### config.mk
export PLATFORM = ihp-sg13g2
export DESIGN_NAME = regfile_scoreboard
export DESIGN_NICKNAME = d
export VERILOG_FILES = /design/src/rtl/regfile_scoreboard.sv
export SDC_FILE = /design/constraint.sdc
export NUM_CORES = 1
export LEC_CHECK = 0
export BUFFER_PORTS_ARGS = -buffer_cell sg13g2_buf_4
export CELL_PAD_IN_SITES_DETAIL_PLACEMENT = 0
export CELL_PAD_IN_SITES_GLOBAL_PLACEMENT = 1
export CORE_MARGIN = 20
export CORE_UTILIZATION = 49
export CTS_CLUSTER_DIAMETER = 150
export DETAILED_ROUTE_END_ITERATION = 16
export PLACE_DENSITY_LB_ADDON = 0.1
export SLEW_MARGIN = 20
export SYNTH_ARGS = -nofsm -noshare
export SYNTH_HDL_FRONTEND = slang
export SYNTH_SLANG_ARGS = --single-unit
### constraint.sdc
create_clock -name clk -period 2.3 [get_ports clk]
set_clock_uncertainty 0.1 [all_clocks]
set_input_delay 0.23 -clock clk [delete_from_list [all_inputs] [get_ports clk]]
set_output_delay 0.23 -clock clk [all_outputs]
set_load 0.1 [all_outputs]
### src/rtl/regfile_scoreboard.sv
// -----------------------------------------------------------------------------
// regfile_scoreboard
//   General-purpose register file with a per-register busy-bit scoreboard.
//   Issue logic reserves a destination register and the writeback write
//   releases it. There is one write port and two read ports, and each read
//   port can optionally bypass write data issued in the same cycle.
//
// Ports
//   clk                    rising-edge clock
//   reset                  asynchronous, active-low reset
//   wr_en/wr_addr/wr_data  write port (out-of-range addresses are ignored)
//   rd_addr_a/b            read indices
//   rd_data_a/b            read data (combinational, 0 when out of range)
//   rd_busy_a/b            busy bit of the addressed register (combinational)
//   rsv_en/rsv_addr        reservation request
//   rsv_ok                 reservation accepted this cycle (combinational)
//   flush                  clear every busy bit at the next edge
//   busy_vec               registered busy bits, bit i = register i
//   reg_dump               registered contents, register i at [i*DATA_WIDTH +: DATA_WIDTH]
// -----------------------------------------------------------------------------
module regfile_scoreboard #(
    parameter int                    DATA_WIDTH  = 16,
    parameter int                    NUM_REGS    = 8,
    parameter int                    BYPASS      = 1,
    parameter logic [DATA_WIDTH-1:0] RESET_VALUE = '0,
    localparam int                   ADDR_W      = $clog2(NUM_REGS)
) (
    input  logic                           clk,
    input  logic                           reset,
    input  logic                           wr_en,
    input  logic [ADDR_W-1:0]              wr_addr,
    input  logic [DATA_WIDTH-1:0]          wr_data,
    input  logic [ADDR_W-1:0]              rd_addr_a,
    input  logic [ADDR_W-1:0]              rd_addr_b,
    output logic [DATA_WIDTH-1:0]          rd_data_a,
    output logic [DATA_WIDTH-1:0]          rd_data_b,
    output logic                           rd_busy_a,
    output logic                           rd_busy_b,
    input  logic                           rsv_en,
    input  logic [ADDR_W-1:0]              rsv_addr,
    output logic                           rsv_ok,
    input  logic                           flush,
    output logic [NUM_REGS-1:0]            busy_vec,
    output logic [NUM_REGS*DATA_WIDTH-1:0] reg_dump
);

    logic [DATA_WIDTH-1:0] regs_q [NUM_REGS];
    logic [DATA_WIDTH-1:0] regs_d [NUM_REGS];
    logic [NUM_REGS-1:0]   busy_q;
    logic [NUM_REGS-1:0]   busy_d;
    logic                  wr_valid;
    logic                  rsv_busy;

    // NUM_REGS need not be a power of two, so the top address codes may be unused.
    function automatic logic in_range(input logic [ADDR_W-1:0] addr);
        return {1'b0, addr} < (ADDR_W+1)'(NUM_REGS);
    endfunction

    // Writes are gated by reset so that nothing commits or bypasses while reset is held.
    assign wr_valid = reset & wr_en & in_range(wr_addr);

    always_comb begin
        rsv_busy = 1'b0;
        for (int i = 0; i < NUM_REGS; i++) begin
            if (rsv_addr == ADDR_W'(i)) rsv_busy = busy_q[i];
        end
    end

    // A busy register can be re-reserved in the cycle where its writeback lands.
    assign rsv_ok = reset & rsv_en & ~flush & in_range(rsv_addr) &
                    (~rsv_busy | (wr_en & (wr_addr == rsv_addr)));

    always_comb begin
        rd_data_a = '0;
        rd_busy_a = 1'b0;
        for (int i = 0; i < NUM_REGS; i++) begin
            if (rd_addr_a == ADDR_W'(i)) begin
                rd_data_a = regs_q[i];
                rd_busy_a = busy_q[i];
            end
        end
        if ((BYPASS != 0) && wr_valid && (wr_addr == rd_addr_a)) begin
            rd_data_a = wr_data;
            rd_busy_a = 1'b0;
        end
    end

    always_comb begin
        rd_data_b = '0;
        rd_busy_b = 1'b0;
        for (int i = 0; i < NUM_REGS; i++) begin
            if (rd_addr_b == ADDR_W'(i)) begin
                rd_data_b = regs_q[i];
                rd_busy_b = busy_q[i];
            end
        end
        if ((BYPASS != 0) && wr_valid && (wr_addr == rd_addr_b)) begin
            rd_data_b = wr_data;
            rd_busy_b = 1'b0;
        end
    end

    // Priority on a busy bit: flush > reservation > writeback release.
    always_comb begin
        regs_d = regs_q;
        busy_d = busy_q;
        for (int i = 0; i < NUM_REGS; i++) begin
            if (wr_valid && (wr_addr == ADDR_W'(i))) begin
                regs_d[i] = wr_data;
                busy_d[i] = 1'b0;
            end
            if (rsv_ok && (rsv_addr == ADDR_W'(i))) busy_d[i] = 1'b1;
            if (flush) busy_d[i] = 1'b0;
        end
    end

    always_ff @(posedge clk or negedge reset) begin
        if (!reset) begin
            busy_q <= '0;
            for (int i = 0; i < NUM_REGS; i++) regs_q[i] <= RESET_VALUE;
        end else begin
            busy_q <= busy_d;
            regs_q <= regs_d;
        end
    end

    assign busy_vec = busy_q;

    for (genvar gi = 0; gi < NUM_REGS; gi++) begin : g_dump
        assign reg_dump[gi*DATA_WIDTH +: DATA_WIDTH] = regs_q[gi];
    end

endmodule

==> results of run 1 <==
layout make-up:
| cell class | instances | area, sq um |
|---|---|---|
| clock buffer | 49 | 1504 |
| clock inverter | 8 | 43.55 |
| fill | 1399 | 10330 |
| inverter | 33 | 179.6 |
| multi-input combinational | 470 | 7112 |
| sequential | 136 | 6662 |
| timing repair buffer | 318 | 3803 |
state kept, by name, summed over array words and instances (netlist names):
signal / flops
busy_vec: 8
reg_dump: 128
through the flow:
stage            util  instances
3_5_place_dp   0.5986        956
6_report       0.6514       1014
3_3_place_gp   0.5986        956
4_1_cts        0.6514       1014
2_1_floorplan       -        716
5_1_grt        0.6514       1014
synthesized netlist by cell type:
cell             instances
sg13g2_buf_8            15
sg13g2_buf_2            24
sg13g2_nand3b_1          5
sg13g2_and3_1            5
sg13g2_or2_1             3
sg13g2_nor2_2            1
sg13g2_a21o_1           20
sg13g2_buf_4            15
sg13g2_nand2_1          27
sg13g2_nor3_1           11
sg13g2_a22oi_1          29
sg13g2_a221oi_1         21
sg13g2_nand3_1           9
sg13g2_and2_1           15
sg13g2_nand2b_1         10
sg13g2_nor2b_1           9
sg13g2_mux2_1          176
sg13g2_o21ai_1          28
sg13g2_a21oi_1          35
sg13g2_inv_1            33
sg13g2_dfrbpq_1        136
sg13g2_nor2_1           16
sg13g2_nor2b_2           2
sg13g2_buf_1            23
sg13g2_nor4_2            2
sg13g2_xor2_1            6
sg13g2_nor3_2            1
sg13g2_mux4_1           33
sg13g2_xnor2_1           3
sg13g2_nand4_1           3
power groups by stage:
stage | sequential [mW] | combinational (mW) | clock (mW)
finish | 4.29 | 4.04 | 2.95
global route | 4.34 | 4.17 | 3.06
CTS | 4.28 | 4.06 | 2.95
detailed placement | 4.30 | 4.05 | 0
global placement | 4.29 | 4.02 | 0
floorplan | 5.88 | 1.27 | 0
worst paths after layout:
kind	end	startpoint	slack [ns]	cells after the start
setup / recovery	rd_data_a[6]	rd_addr_a[2]	0.42	9
hold / removal	busy_vec[5]$_DFFE_PN0P_	rsv_addr[1]	0.05	3
setup reg to reg	busy_vec[6]$_DFFE_PN0P_	busy_vec[2]$_DFFE_PN0P_	1.21	4
hold reg to reg	reg_dump[105]$_DFFE_PN0P_	reg_dump[105]$_DFFE_PN0P_	0.25	1
max in group asynchronous	reg_dump[110]$_DFFE_PN0P_	reset	0.83	6
min in group asynchronous	reg_dump[64]$_DFFE_PN0P_	reset	0.20	2
critical path: stages:
cell	delay, ns
sg13g2_buf_4	0.08
sg13g2_buf_1	0.18
sg13g2_buf_1	0.20
sg13g2_buf_1	0.19
sg13g2_mux2_1	0.19
sg13g2_mux2_1	0.12
sg13g2_a22oi_1	0.10
sg13g2_a22oi_1	0.10
sg13g2_buf_4	0.17
logic make-up (layout without fill, tap and decap cells):
family / after synthesis / after routing / synth area share
and+or+nand+nor: 119 / 119 / 0.07277
buffers and inverters: 110 / 408 / 0.07618
xor gates and xnor gates: 9 / 9 / 0.008762
AOI/OAI and AO/OA: 133 / 133 / 0.09692
muxes: 209 / 209 / 0.2985
DFF: 136 / 136 / 0.4469
layer usage:
metal | routed length (microns) | vias to the layer above | global-route usage
Metal5 | 18 | - | 0
Metal4 | 1610 | 4 | 0.003782
Metal3 | 19090 | 279 | 0.1944
Metal2 | 20910 | 3375 | 0.2923
Metal1 | - | 3358 | -
==> results.txt, run 1 <==
----------------------------------------------------
[Clock network]
  Number of levels the H-tree was split into ... 5
  Num Clock Sinks ... approximately 140
  Post-CTS Hold Buffers ... 1
  Maximum buffer depth of the clock tree ... 3
  CTS tree ... built
  Num CTS Buffers ... 49
  Resized cells post-CTS ... 0
  Post-CTS Repair Setup Buffers ... 0
  Clock edge transition at the registers on the reported setup and hold paths ... around 0.020 ns
  Clock insertion delay at the later pin of the skew report ... ~0.37 ns
  Root Buffer ... sg13g2_buf_8

[Floorplanning]
  Core Region ... approximately 30000 sq um
  Die Footprint ... around 46000 sq um
  Die boundary width ... roughly 210 microns
  Io pins ... about 200
  Standard-cell row count ... 45
  Num tapcells ... 0
  Initial cell density of the core ... 0.5031
  Die H ... about 210 microns

[GRT]
  Overflow after GRT ... 0
  Pin count of the biggest net entering global routing ... 17
  Number of global-route vias before repair ... 7272
  Tot GR Track Use ... 0.1199
  First-pass GRT wire length ... 60400 microns
  Initial antenna violation count ... 0

[Placement]
  Port Buffers ... 203
  Minimum setup slack after placement ... 0.4563 ns
  RePlAce Congestion ... 0.5581
  Instance area after placement ... around 18000 sq um
  Detailed placer's ending HPWL ... between 30000 and 40000 microns

[Pwr]
  Clk network pwr share ... 0.262
  Proportion of total power due to net switching ... 0.3645
  Peak ir drop on the vdd network ... 8.171 mV
  Power density of the placed cells ... 584.1 nW/um^2
  Share of total power in combinational logic ... 0.358
  Sequential share of power ... 0.380
  PnR Total Power ... between 10 and 15 mW
  Leakage Power ... between 800 and 900 nW
  Cell-internal power ... 7.166 mW
  Sw Pwr ... between 4 and 5 mW

[Min path]
  Type of the tightest min-delay check ... in2reg

[STA]
  Pin slew with the least headroom to its limit ... approximately 0.52 ns
  Post-route worst setup slack ... about 0.42 ns
  Pins over their fanout limit ... 1
  Max-slew violation total from the final report ... 0
  Final critical-path required period ... approximately 1.9 ns
  RSZ-0062 raised after global routing ... no
  Fraction of the cycle the final worst path needs ... 0.8163
  Total count of hold-check failures in the final report ... 0
  Fmax ... 532.6 MHz
  Setup-violating endpoint count in the final report ... 0
  Worst hold slack ... roughly 0.054 ns
  Aggregate negative setup slack ... 0 ns
  Headroom to the max-slew limit ... 0.7910

[Synth]
  Area of the mapped netlist ... 14910 sq um
  Synth top area cells ... sg13g2_dfrbpq_1 (45%), sg13g2_mux2_1 (21%), sg13g2_mux4_1 (8.4%)
  Number of storage elements in the synthesis netlist ... around 140
  Post-synth top area share ... 0.4469
  Yosys warns ... 1
  Synthesized instance count ... approximately 700
  Cell variety after synth ... 30
  Syn Nets ... approximately 750
  Library cell with the largest summed area after synthesis ... sg13g2_dfrbpq_1
  Sequential area share after synthesis ... 0.4469
  Average instance area after synthesis ... 20.83 sq um

[Routing]
  Initial DRT Pass Iterations ... 4
  Wire length per cell ... between 40 and 50 microns
  Number of remaining DRC errors ... 0
  Sum of routed wire length over all layers ... roughly 42000 microns
  Starting DRC count in detailed routing ... 444
  Number of nets with antenna violations after detailed routing ... 0
  Via Count ... around 7000
  Post-DR vias/cell ... 6.919

[Finish]
  Post-layout instance area ... 19310 sq um
  Net count, final ... 1041
  Synthesis-to-finish area growth ... 29.47%
  Count of inserted antenna diode cells ... 0
  Most frequent cells in the layout ... sg13g2_buf_4 (203), sg13g2_mux2_1 (176), sg13g2_dfrbpq_1 (136), sg13g2_buf_1 (107), sg13g2_inv_1 (41)
  Share of layout cells above drive strength 1 ... 0.2613
  Most common library cell in the layout ignoring fill and taps ... sg13g2_buf_4

[Setup path]
  Critical Path End Type ... output port
  Data required time of the critical path ... roughly 2.0 ns
  Type of the worst setup path ... in2out
  WP data arrival ... 1.55 ns
  Type of origin of the critical path ... input port
  Maximum fanout encountered on the critical timing path ... 8

[Run status]
  Failing checks ... max-fanout violations
  Outcome ... finished, violations left

[Job]
  Max_cap viols ... 0

----------------------------------------------------
No activity file was read; power rests on OpenSTA's default activity.
==> run 2: changes to the inputs <==
Settings changed: CORE_UTILIZATION 49 to 41.
Clock period 2.3 ns to 1.6 ns, I/O delays scaled along.
==> run 2 against run 1 <==
Net effect:
- the run still ends with max-fanout violations unresolved
- worst hold slack got worse by 0.031 ns
- total power increased by 46%
- clock-buffer cell count increased by 6
- critical endpoint is now rd_data_a[8]
- highest routed layer unchanged
==> results.txt, run 2 (synthesized netlist as in run 1, its figures left out) <==
----------------------------------------------------
[Run status]
  Outcome ... finished, violations left (unchanged)
  Failing checks ... max-fanout violations (unchanged)

[Floorplanning]
  Core Region ... 35210 sq um (was 29640 sq um)
  Die H ... 230.7 microns (was 214.4 microns)
  Die Footprint ... 53220 sq um (was 45980 sq um)
  Die boundary width ... 230.7 microns (was 214.4 microns)
  Io pins ... 204 (unchanged)
  Initial cell density of the core ... 0.4235 (was 0.5031)
  Standard-cell row count ... 49 (was 45)
  Num tapcells ... 0 (unchanged)

[GRT]
  Pin count of the biggest net entering global routing ... 17 (unchanged)
  First-pass GRT wire length ... 64070 microns (was 60400 microns)
  Initial antenna violation count ... 0 (unchanged)
  Overflow after GRT ... 0 (unchanged)
  Tot GR Track Use ... 0.1079 (was 0.1199)
  Number of global-route vias before repair ... 7446 (was 7272)

[Finish]
  Share of layout cells above drive strength 1 ... 0.3842 (was 0.2613)
  Synthesis-to-finish area growth ... 34.64% (was 29.47%)
  Net count, final ... 1070 (was 1041)
  Max reg flops ... 128 (unchanged)
  Count of inserted antenna diode cells ... 0 (unchanged)
  Most frequent cells in the layout ... sg13g2_buf_4 (211), sg13g2_mux2_1 (176), sg13g2_buf_1 (97), sg13g2_dfrbpq_2 (82), sg13g2_dfrbpq_1 (54) (was sg13g2_buf_4 (203), sg13g2_mux2_1 (176), sg13g2_dfrbpq_1 (136), sg13g2_buf_1 (107), sg13g2_inv_1 (41))
  Most common library cell in the layout ignoring fill and taps ... sg13g2_buf_4 (unchanged)

[Setup path]
  WP data arrival ... 1.28 ns (was 1.55 ns)
  Worst-case reg-to-reg path depth ... 5 (was 4)
  R2R Path End ... busy_vec[0]$_DFFE_PN0P_ (was busy_vec[6]$_DFFE_PN0P_)
  Type of origin of the critical path ... input port (unchanged)
  Critical Path End Type ... output port (unchanged)
  Timing endpoint of the critical path ... rd_data_a[8] (was rd_data_a[6])
  List of cells traversed by the critical path ... buf_4 > buf_1 > buf_2 > mux4_1 > o21ai_1 > mux2_1 > buf_4 (was buf_4 > buf_1 > buf_1 > buf_1 > mux2_1 > mux2_1 > a22oi_1 > a22oi_1 > buf_4)
  Worst R2R Start ... busy_vec[5]$_DFFE_PN0P_ (was busy_vec[2]$_DFFE_PN0P_)
  Library cell contributing the largest single delay on the critical path ... sg13g2_mux4_1 (was sg13g2_buf_1)
  Data required time of the critical path ... 1.34 ns (was 1.97 ns)
  Maximum fanout encountered on the critical timing path ... 8 (unchanged)
  Most used cell along the critical path ... sg13g2_buf_4 (was sg13g2_buf_1)
  Register-to-register path setup slack ... 0.16 ns (was 1.21 ns)
  Maximum cell stage delay along the critical path ... 0.26 ns (was 0.20 ns)
  Type of the worst setup path ... in2out (unchanged)
  Launch point of the worst path ... rd_addr_a[0] (was rd_addr_a[2])

[Routing]
  Starting DRC count in detailed routing ... 327 (was 444)
  Initial DRT Pass Iterations ... 4 (unchanged)
  Post-DR vias/cell ... 6.644 (was 6.919)
  Sum of routed wire length over all layers ... 43720 microns (was 41630 microns)
  Wire length per cell ... 41.68 microns (was 41.06 microns)
  Number of nets with antenna violations after detailed routing ... 0 (unchanged)
  Via Count ... 6970 (was 7016)
  Number of remaining DRC errors ... 0 (unchanged)

[Clock network]
  Clock edge transition at the registers on the reported setup and hold paths ... 0.02 ns (about the same)
  Maximum buffer depth of the clock tree ... 3 (unchanged)
  Root Buffer ... sg13g2_buf_8 (unchanged)
  Num Clock Sinks ... 136 (unchanged)
  Number of levels the H-tree was split into ... 5 (unchanged)
  Num CTS Buffers ... 49 (unchanged)
  CTS tree ... built (unchanged)
  Clock insertion delay at the later pin of the skew report ... 0.37 ns (about the same)

[STA]
  Setup-violating endpoint count in the final report ... 0 (unchanged)
  Aggregate negative setup slack ... 0 ns (unchanged)
  Worst hold slack ... 0.02281 ns (was 0.05358 ns)
  RSZ-0062 raised after global routing ... no (unchanged)
  Post-route worst setup slack ... 0.05829 ns (was 0.4225 ns)
  Fmax ... approximately 650 MHz
  Fraction of the cycle the final worst path needs ... 0.9636
  Headroom to the max-slew limit ... 0.8673 (was 0.7910)
  Total count of hold-check failures in the final report ... 0 (unchanged)
  Pins over their fanout limit ... 1 (unchanged)
  Final critical-path required period ... roughly 1.5 ns
  Pin slew with the least headroom to its limit ... 0.3328 ns (was 0.5241 ns)
  Max-slew violation total from the final report ... 0 (unchanged)

[Placement]
  Minimum setup slack after placement ... -0.002323 ns (was 0.4563 ns)
  Port Buffers ... 203 (unchanged)
  RePlAce Congestion ... 0.5845 (was 0.5581)
  Detailed placer's ending HPWL ... 34570 microns (was 32660 microns)

[Pwr]
  Leakage Power ... 1124 nW (was 816.5 nW)
  Power density of the placed cells ... 821.6 nW/um^2 (was 584.1 nW/um^2)
  Peak ir drop on the vdd network ... 21.39 mV (was 8.171 mV)

[Min path]
  Type of the tightest min-delay check ... in2reg (unchanged)

[Job]
  Max_cap viols ... 0 (unchanged)

----------------------------------------------------
run 2: cell types whose count changed in the layout (fill, tap and decap cells not counted), sizes merged:
cell	before	now
buf	366	398
dlygate4sd3	1	4
run 2: what timing repair did:
action,4_1_cts,5_1_grt
hold endpoints to repair,9,0
setup buffers,0,1
setup endpoints to repair,0,8
resized for setup,0,6
hold buffers,4,0
run 2: per-stage QoR:
stage | instances | total power [mW] | util | area, sq um
detailed placement | 981 | 12.21 | 0.5220 | 18380
global placement | 981 | 12.15 | 0.5220 | 18380
finish | 1049 | 16.50 | 0.5702 | 20080
floorplan | 716 | 10.42 | - | 15250
CTS | 1048 | 16.53 | 0.5691 | 20030
global route | 1049 | 16.98 | 0.5702 | 20080
run 2: where the power goes:
| group | switching, mW | internal [mW] |
|---|---|---|
| clock network | 1.31 | 3.02 |
| registers | 0.617 | 5.66 |
| logic | 4.06 | 1.83 |
run 2: layout make-up:
cell class,count,area [sq um]
sequential,136,6811
inverter,33,179.6
fill,1834,15130
clock inverter,8,43.55
timing repair buffer,347,4306
clock buffer,55,1548
multi-input combinational,470,7189
run 2: how the worst min path moves through the flow:
stage / startpoint / to / depth (start not counted)
final: rsv_addr[2] / busy_vec[7]$_DFFE_PN0P_ / 3
after global routing: rsv_addr[2] / busy_vec[7]$_DFFE_PN0P_ / 3
after global placement: reg_dump[101]$_DFFE_PN0P_ / reg_dump[101]$_DFFE_PN0P_ / 1
after CTS: rsv_addr[2] / busy_vec[2]$_DFFE_PN0P_ / 3
after floorplan: reset / busy_vec[0]$_DFFE_PN0P_ / 0
after detailed placement: reg_dump[101]$_DFFE_PN0P_ / reg_dump[101]$_DFFE_PN0P_ / 1
run 2: layer usage:
| metal | routed length [microns] | global-route usage | part of all wire | up-vias |
|---|---|---|---|---|
| Metal2 | 22580 | 0.2639 | 0.52 | 3397 |
| Metal1 | - | - | - | 3424 |
| Metal3 | 20180 | 0.1766 | 0.46 | 139 |
| Metal5 | 104 | 0 | 0.0024 | - |
| Metal4 | 851 | 0.0004883 | 0.019 | 10 |
run 2: worst max-delay path, delay by kind of cell:
family	cells	cell delay [ns]
compound gates	1	0.05
buf+inv	4	0.68
mux	2	0.39
==> run 3: changes to the inputs <==
Settings changed: BUFFER_PORTS_ARGS -buffer_cell sg13g2_buf_4 to default, CORE_UTILIZATION 41 to 47, DONT_BUFFER_PORTS from default to 1, SLEW_MARGIN 20 to default.
==> run 3 against run 2 <==
Net effect:
- the run still ends with max-fanout violations unresolved
- critical endpoint is now rd_data_b[0]
- design area shrank 7.4%
- global-route usage is 0.52 points higher
- clock-buffer cell count is the same
- worst hold slack got worse by 0.018 ns
- sequential power down 2%
- die area is 11% lower
- utilization grew 3.2 points
- largest power group unchanged
==> results.txt, run 3 (synthesized netlist as in run 1, its figures left out) <==
----------------------------------------------------
[GRT]
  Initial antenna violation count ... 0 (unchanged)
  Tot GR Track Use ... 0.1131 (was 0.1079)
  Overflow after GRT ... 0 (unchanged)
  First-pass GRT wire length ... 59900 microns (was 64070 microns)
  Number of global-route vias before repair ... 7041 (was 7446)
  Pin count of the biggest net entering global routing ... 141 (was 17)

[Setup path]
  Worst R2R Start ... busy_vec[4]$_DFFE_PN0P_ (was busy_vec[5]$_DFFE_PN0P_)
  CP bufs+invs ... 1 (was 4)
  Maximum cell stage delay along the critical path ... 0.35 ns (was 0.26 ns)
  Worst-case reg-to-reg path depth ... 5 (unchanged)
  Type of origin of the critical path ... register (was input port)
  Library cell contributing the largest single delay on the critical path ... sg13g2_dfrbpq_2 (was sg13g2_mux4_1)
  List of cells traversed by the critical path ... mux4_1 > a21oi_2 > o21ai_1 > buf_8 (was buf_4 > buf_1 > buf_2 > mux4_1 > o21ai_1 > mux2_1 > buf_4)
  Maximum fanout encountered on the critical timing path ... 4 (was 8)
  Data required time of the critical path ... 1.34 ns (about the same)
  CP delay by family, top ... flip-flops (was buffers and inverters)
  Type of the worst setup path ... reg2out (was in2out)
  Critical Path End Type ... output port (unchanged)
  Stages on the worst setup path ... 4 (was 7)
  WP data arrival ... 1.33 ns (was 1.28 ns)
  Launch point of the worst path ... reg_dump[16]$_DFFE_PN0P_ (was rd_addr_a[0])

[Routing]
  Number of remaining DRC errors ... 0 (unchanged)
  Number of nets with antenna violations after detailed routing ... 0 (unchanged)
  Sum of routed wire length over all layers ... 41440 microns (was 43720 microns)
  Post-route Metal2 wirelength ... 21580 microns (was 22580 microns)
  Initial DRT Pass Iterations ... 4 (unchanged)
  Wire length per cell ... 43.48 microns (was 41.68 microns)
  Starting DRC count in detailed routing ... 451 (was 327)
  Length of routed Metal4 wiring ... 1229 microns (was 851 microns)
  Detail Route Metal3 WL ... 18630 microns (was 20180 microns)
  Via Count ... 6698 (was 6970)
  Post-DR vias/cell ... 7.028 (was 6.644)

[Placement]
  Detailed placer's ending HPWL ... 28920 microns (was 34570 microns)
  RePlAce Congestion ... 0.5645 (was 0.5845)
  Minimum setup slack after placement ... 0.05224 ns (was -0.002323 ns)
  Number of cells in the design after placement ... 850 (was 981)
  Port Buffers ... 0 (was 203)

[Floorplanning]
  Initial cell density of the core ... 0.4828 (was 0.4235)
  Standard-cell row count ... 46 (was 49)
  Core Region ... 30880 sq um (was 35210 sq um)
  Die Footprint ... 47570 sq um (was 53220 sq um)
  Io pins ... 204 (unchanged)
  Die H ... 218.1 microns (was 230.7 microns)
  Die boundary width ... 218.1 microns (was 230.7 microns)
  Num tapcells ... 0 (unchanged)

[STA]
  Headroom to the max-slew limit ... 0.7196 (was 0.8673)
  Pins over their fanout limit ... 4 (was 1)
  Post-route worst setup slack ... 0.01237 ns (was 0.05829 ns)
  Total count of hold-check failures in the final report ... 0 (unchanged)
  RSZ-0062 raised after global routing ... yes (was no)
  Final critical-path required period ... 1.588 ns (was 1.542 ns)
  Max-slew violation total from the final report ... 0 (unchanged)
  Setup-violating endpoint count in the final report ... 0 (unchanged)
  Pin slew with the least headroom to its limit ... 0.7031 ns (was 0.3328 ns)
  Fmax ... 629.9 MHz (was 648.6 MHz)
  Aggregate negative setup slack ... 0 ns (unchanged)
  Fraction of the cycle the final worst path needs ... 0.9923 (was 0.9636)

[Finish]
  Max reg flops ... 128 (unchanged)
  Share of layout cells above drive strength 1 ... 0.2260 (was 0.3842)
  Most frequent cells in the layout ... sg13g2_mux2_1 (176), sg13g2_buf_1 (160), sg13g2_dfrbpq_2 (80), sg13g2_buf_8 (68), sg13g2_dfrbpq_1 (56) (was sg13g2_buf_4 (211), sg13g2_mux2_1 (176), sg13g2_buf_1 (97), sg13g2_dfrbpq_2 (82), sg13g2_dfrbpq_1 (54))
  Net count, final ... 968 (was 1070)
  Post-layout utilization of the core ... 0.6019 (was 0.5702)
  Final Instance Count excl. Fillers ... 953 (was 1049)
  Synthesis-to-finish area growth ... 24.65% (was 34.64%)
  Most common library cell in the layout ignoring fill and taps ... sg13g2_mux2_1 (was sg13g2_buf_4)

[Clock network]
  CTS tree ... built (unchanged)
  Num Clock Sinks ... 136 (unchanged)
  Num CTS Buffers ... 49 (unchanged)
  Maximum buffer depth of the clock tree ... 3 (unchanged)
  Number of levels the H-tree was split into ... 5 (unchanged)
  Root Buffer ... sg13g2_buf_8 (unchanged)
  Clock edge transition at the registers on the reported setup and hold paths ... 0.03 ns (was 0.02 ns)
  Clock insertion delay at the later pin of the skew report ... 0.36 ns (was 0.37 ns)

[Run status]
  Outcome ... finished, violations left (unchanged)
  Failing checks ... max-fanout violations (unchanged)

[Job]
  Max_cap viols ... 0 (unchanged)

[Pwr]
  Share of total power in combinational logic ... 0.341 (was 0.357)
  Power density of the placed cells ... 856.3 nW/um^2 (was 821.6 nW/um^2)
  Sequential share of power ... 0.389 (was 0.381)
  Leakage Power ... 925.1 nW (was 1124 nW)
  Cell-internal power ... 10.12 mW (was 10.51 mW)
  Sw Pwr ... 5.796 mW (was 5.986 mW)
  PnR Total Power ... 15.92 mW (was 16.50 mW)
  Peak ir drop on the vdd network ... 18.37 mV (was 21.39 mV)
  Proportion of total power due to net switching ... 0.3642 (was 0.3629)
  Clk network pwr share ... 0.271 (was 0.262)

[Min path]
  Start point of the worst min-delay path ... reset (was rsv_addr[2])
  WHS Path Cells ... 3 (unchanged)
  Type of the tightest min-delay check ... in2reg (unchanged)

----------------------------------------------------
==> run 3: cell count changes in the layout (fill, tap and decap cells not counted), moves of 6 or more <==
cell,previous run,this run
sg13g2_buf_4,211,7
sg13g2_buf_1,97,160
sg13g2_buf_8,43,68
sg13g2_dlygate4sd3_1,4,29
sg13g2_buf_2,31,18
sg13g2_antennanp,0,6
==> run 3: cell type report <==
cell class | count | area, sq um
clock buffers | 55 | 1548
fillers | 1548 | 12290
multi-input cells | 470 | 7203
clock inverters | 8 | 43.55
repair buffers | 245 | 2772
inverters | 33 | 179.6
diodes | 6 | 32.66
flip-flops and latches | 136 | 6808
==> run 3: path summary, 6_finish.rpt <==
| kind | endpoint | slack (ns) |
|---|---|---|
| max | rd_data_b[0] | 0.01 |
| min | busy_vec[0]$_DFFE_PN0P_ | 0.005 |
| max reg2reg | busy_vec[4]$_DFFE_PN0P_ | 0.11 |
| min reg2reg | reg_dump[56]$_DFFE_PN0P_ | 0.23 |
| max in group asynchronous | busy_vec[1]$_DFFE_PN0P_ | 0.25 |
| min in group asynchronous | reg_dump[55]$_DFFE_PN0P_ | 0.80 |
==> run 3: worst reg2reg max path, delay by kind of cell (launching register included) <==
kind / cells / stage delay, ns
DFF: 1 / 0.20
AOI/OAI and AO/OA: 1 / 0.10
and+or+nand+nor: 1 / 0.14
buffers and inverters: 3 / 0.84
==> run 3: stage by stage <==
step                      instance area [sq um]  hold WS (ns)
after floorplan                           15250        0.1570
after global placement                    16360        0.1663
after detailed placement                  16360        0.1662
after CTS                                 18410       -0.1577
after global routing                      18550      0.008746
final                                     18590      0.005111
==> run 3: per-layer routing <==
| metal | vias to the layer above | share of wire | track usage |
|---|---|---|---|
| Metal1 | 3216 | - | - |
| Metal2 | 3306 | 0.52 | 0.2765 |
| Metal3 | 174 | 0.45 | 0.1825 |
| Metal4 | 2 | 0.030 | 0.004060 |
| Metal5 | - | 0 | 0 |
==> run 3: power groups by stage <==
stage | combinational [mW] | sequential [mW] | clock [mW]
after floorplan | 1.85 | 8.58 | 0
after detailed placement | 5.30 | 6.21 | 0
final | 5.42 | 6.18 | 4.31
after CTS | 5.39 | 6.18 | 4.32
after global placement | 5.29 | 6.17 | 0
after global routing | 5.63 | 6.26 | 4.49
==> run 3: timing repair <==
action,CTS,global route
setup buffers,0,2
hold buffers,28,3
endpoints found under the hold margin,243,58
gates resized for setup,0,3
setup endpoints to repair,0,19
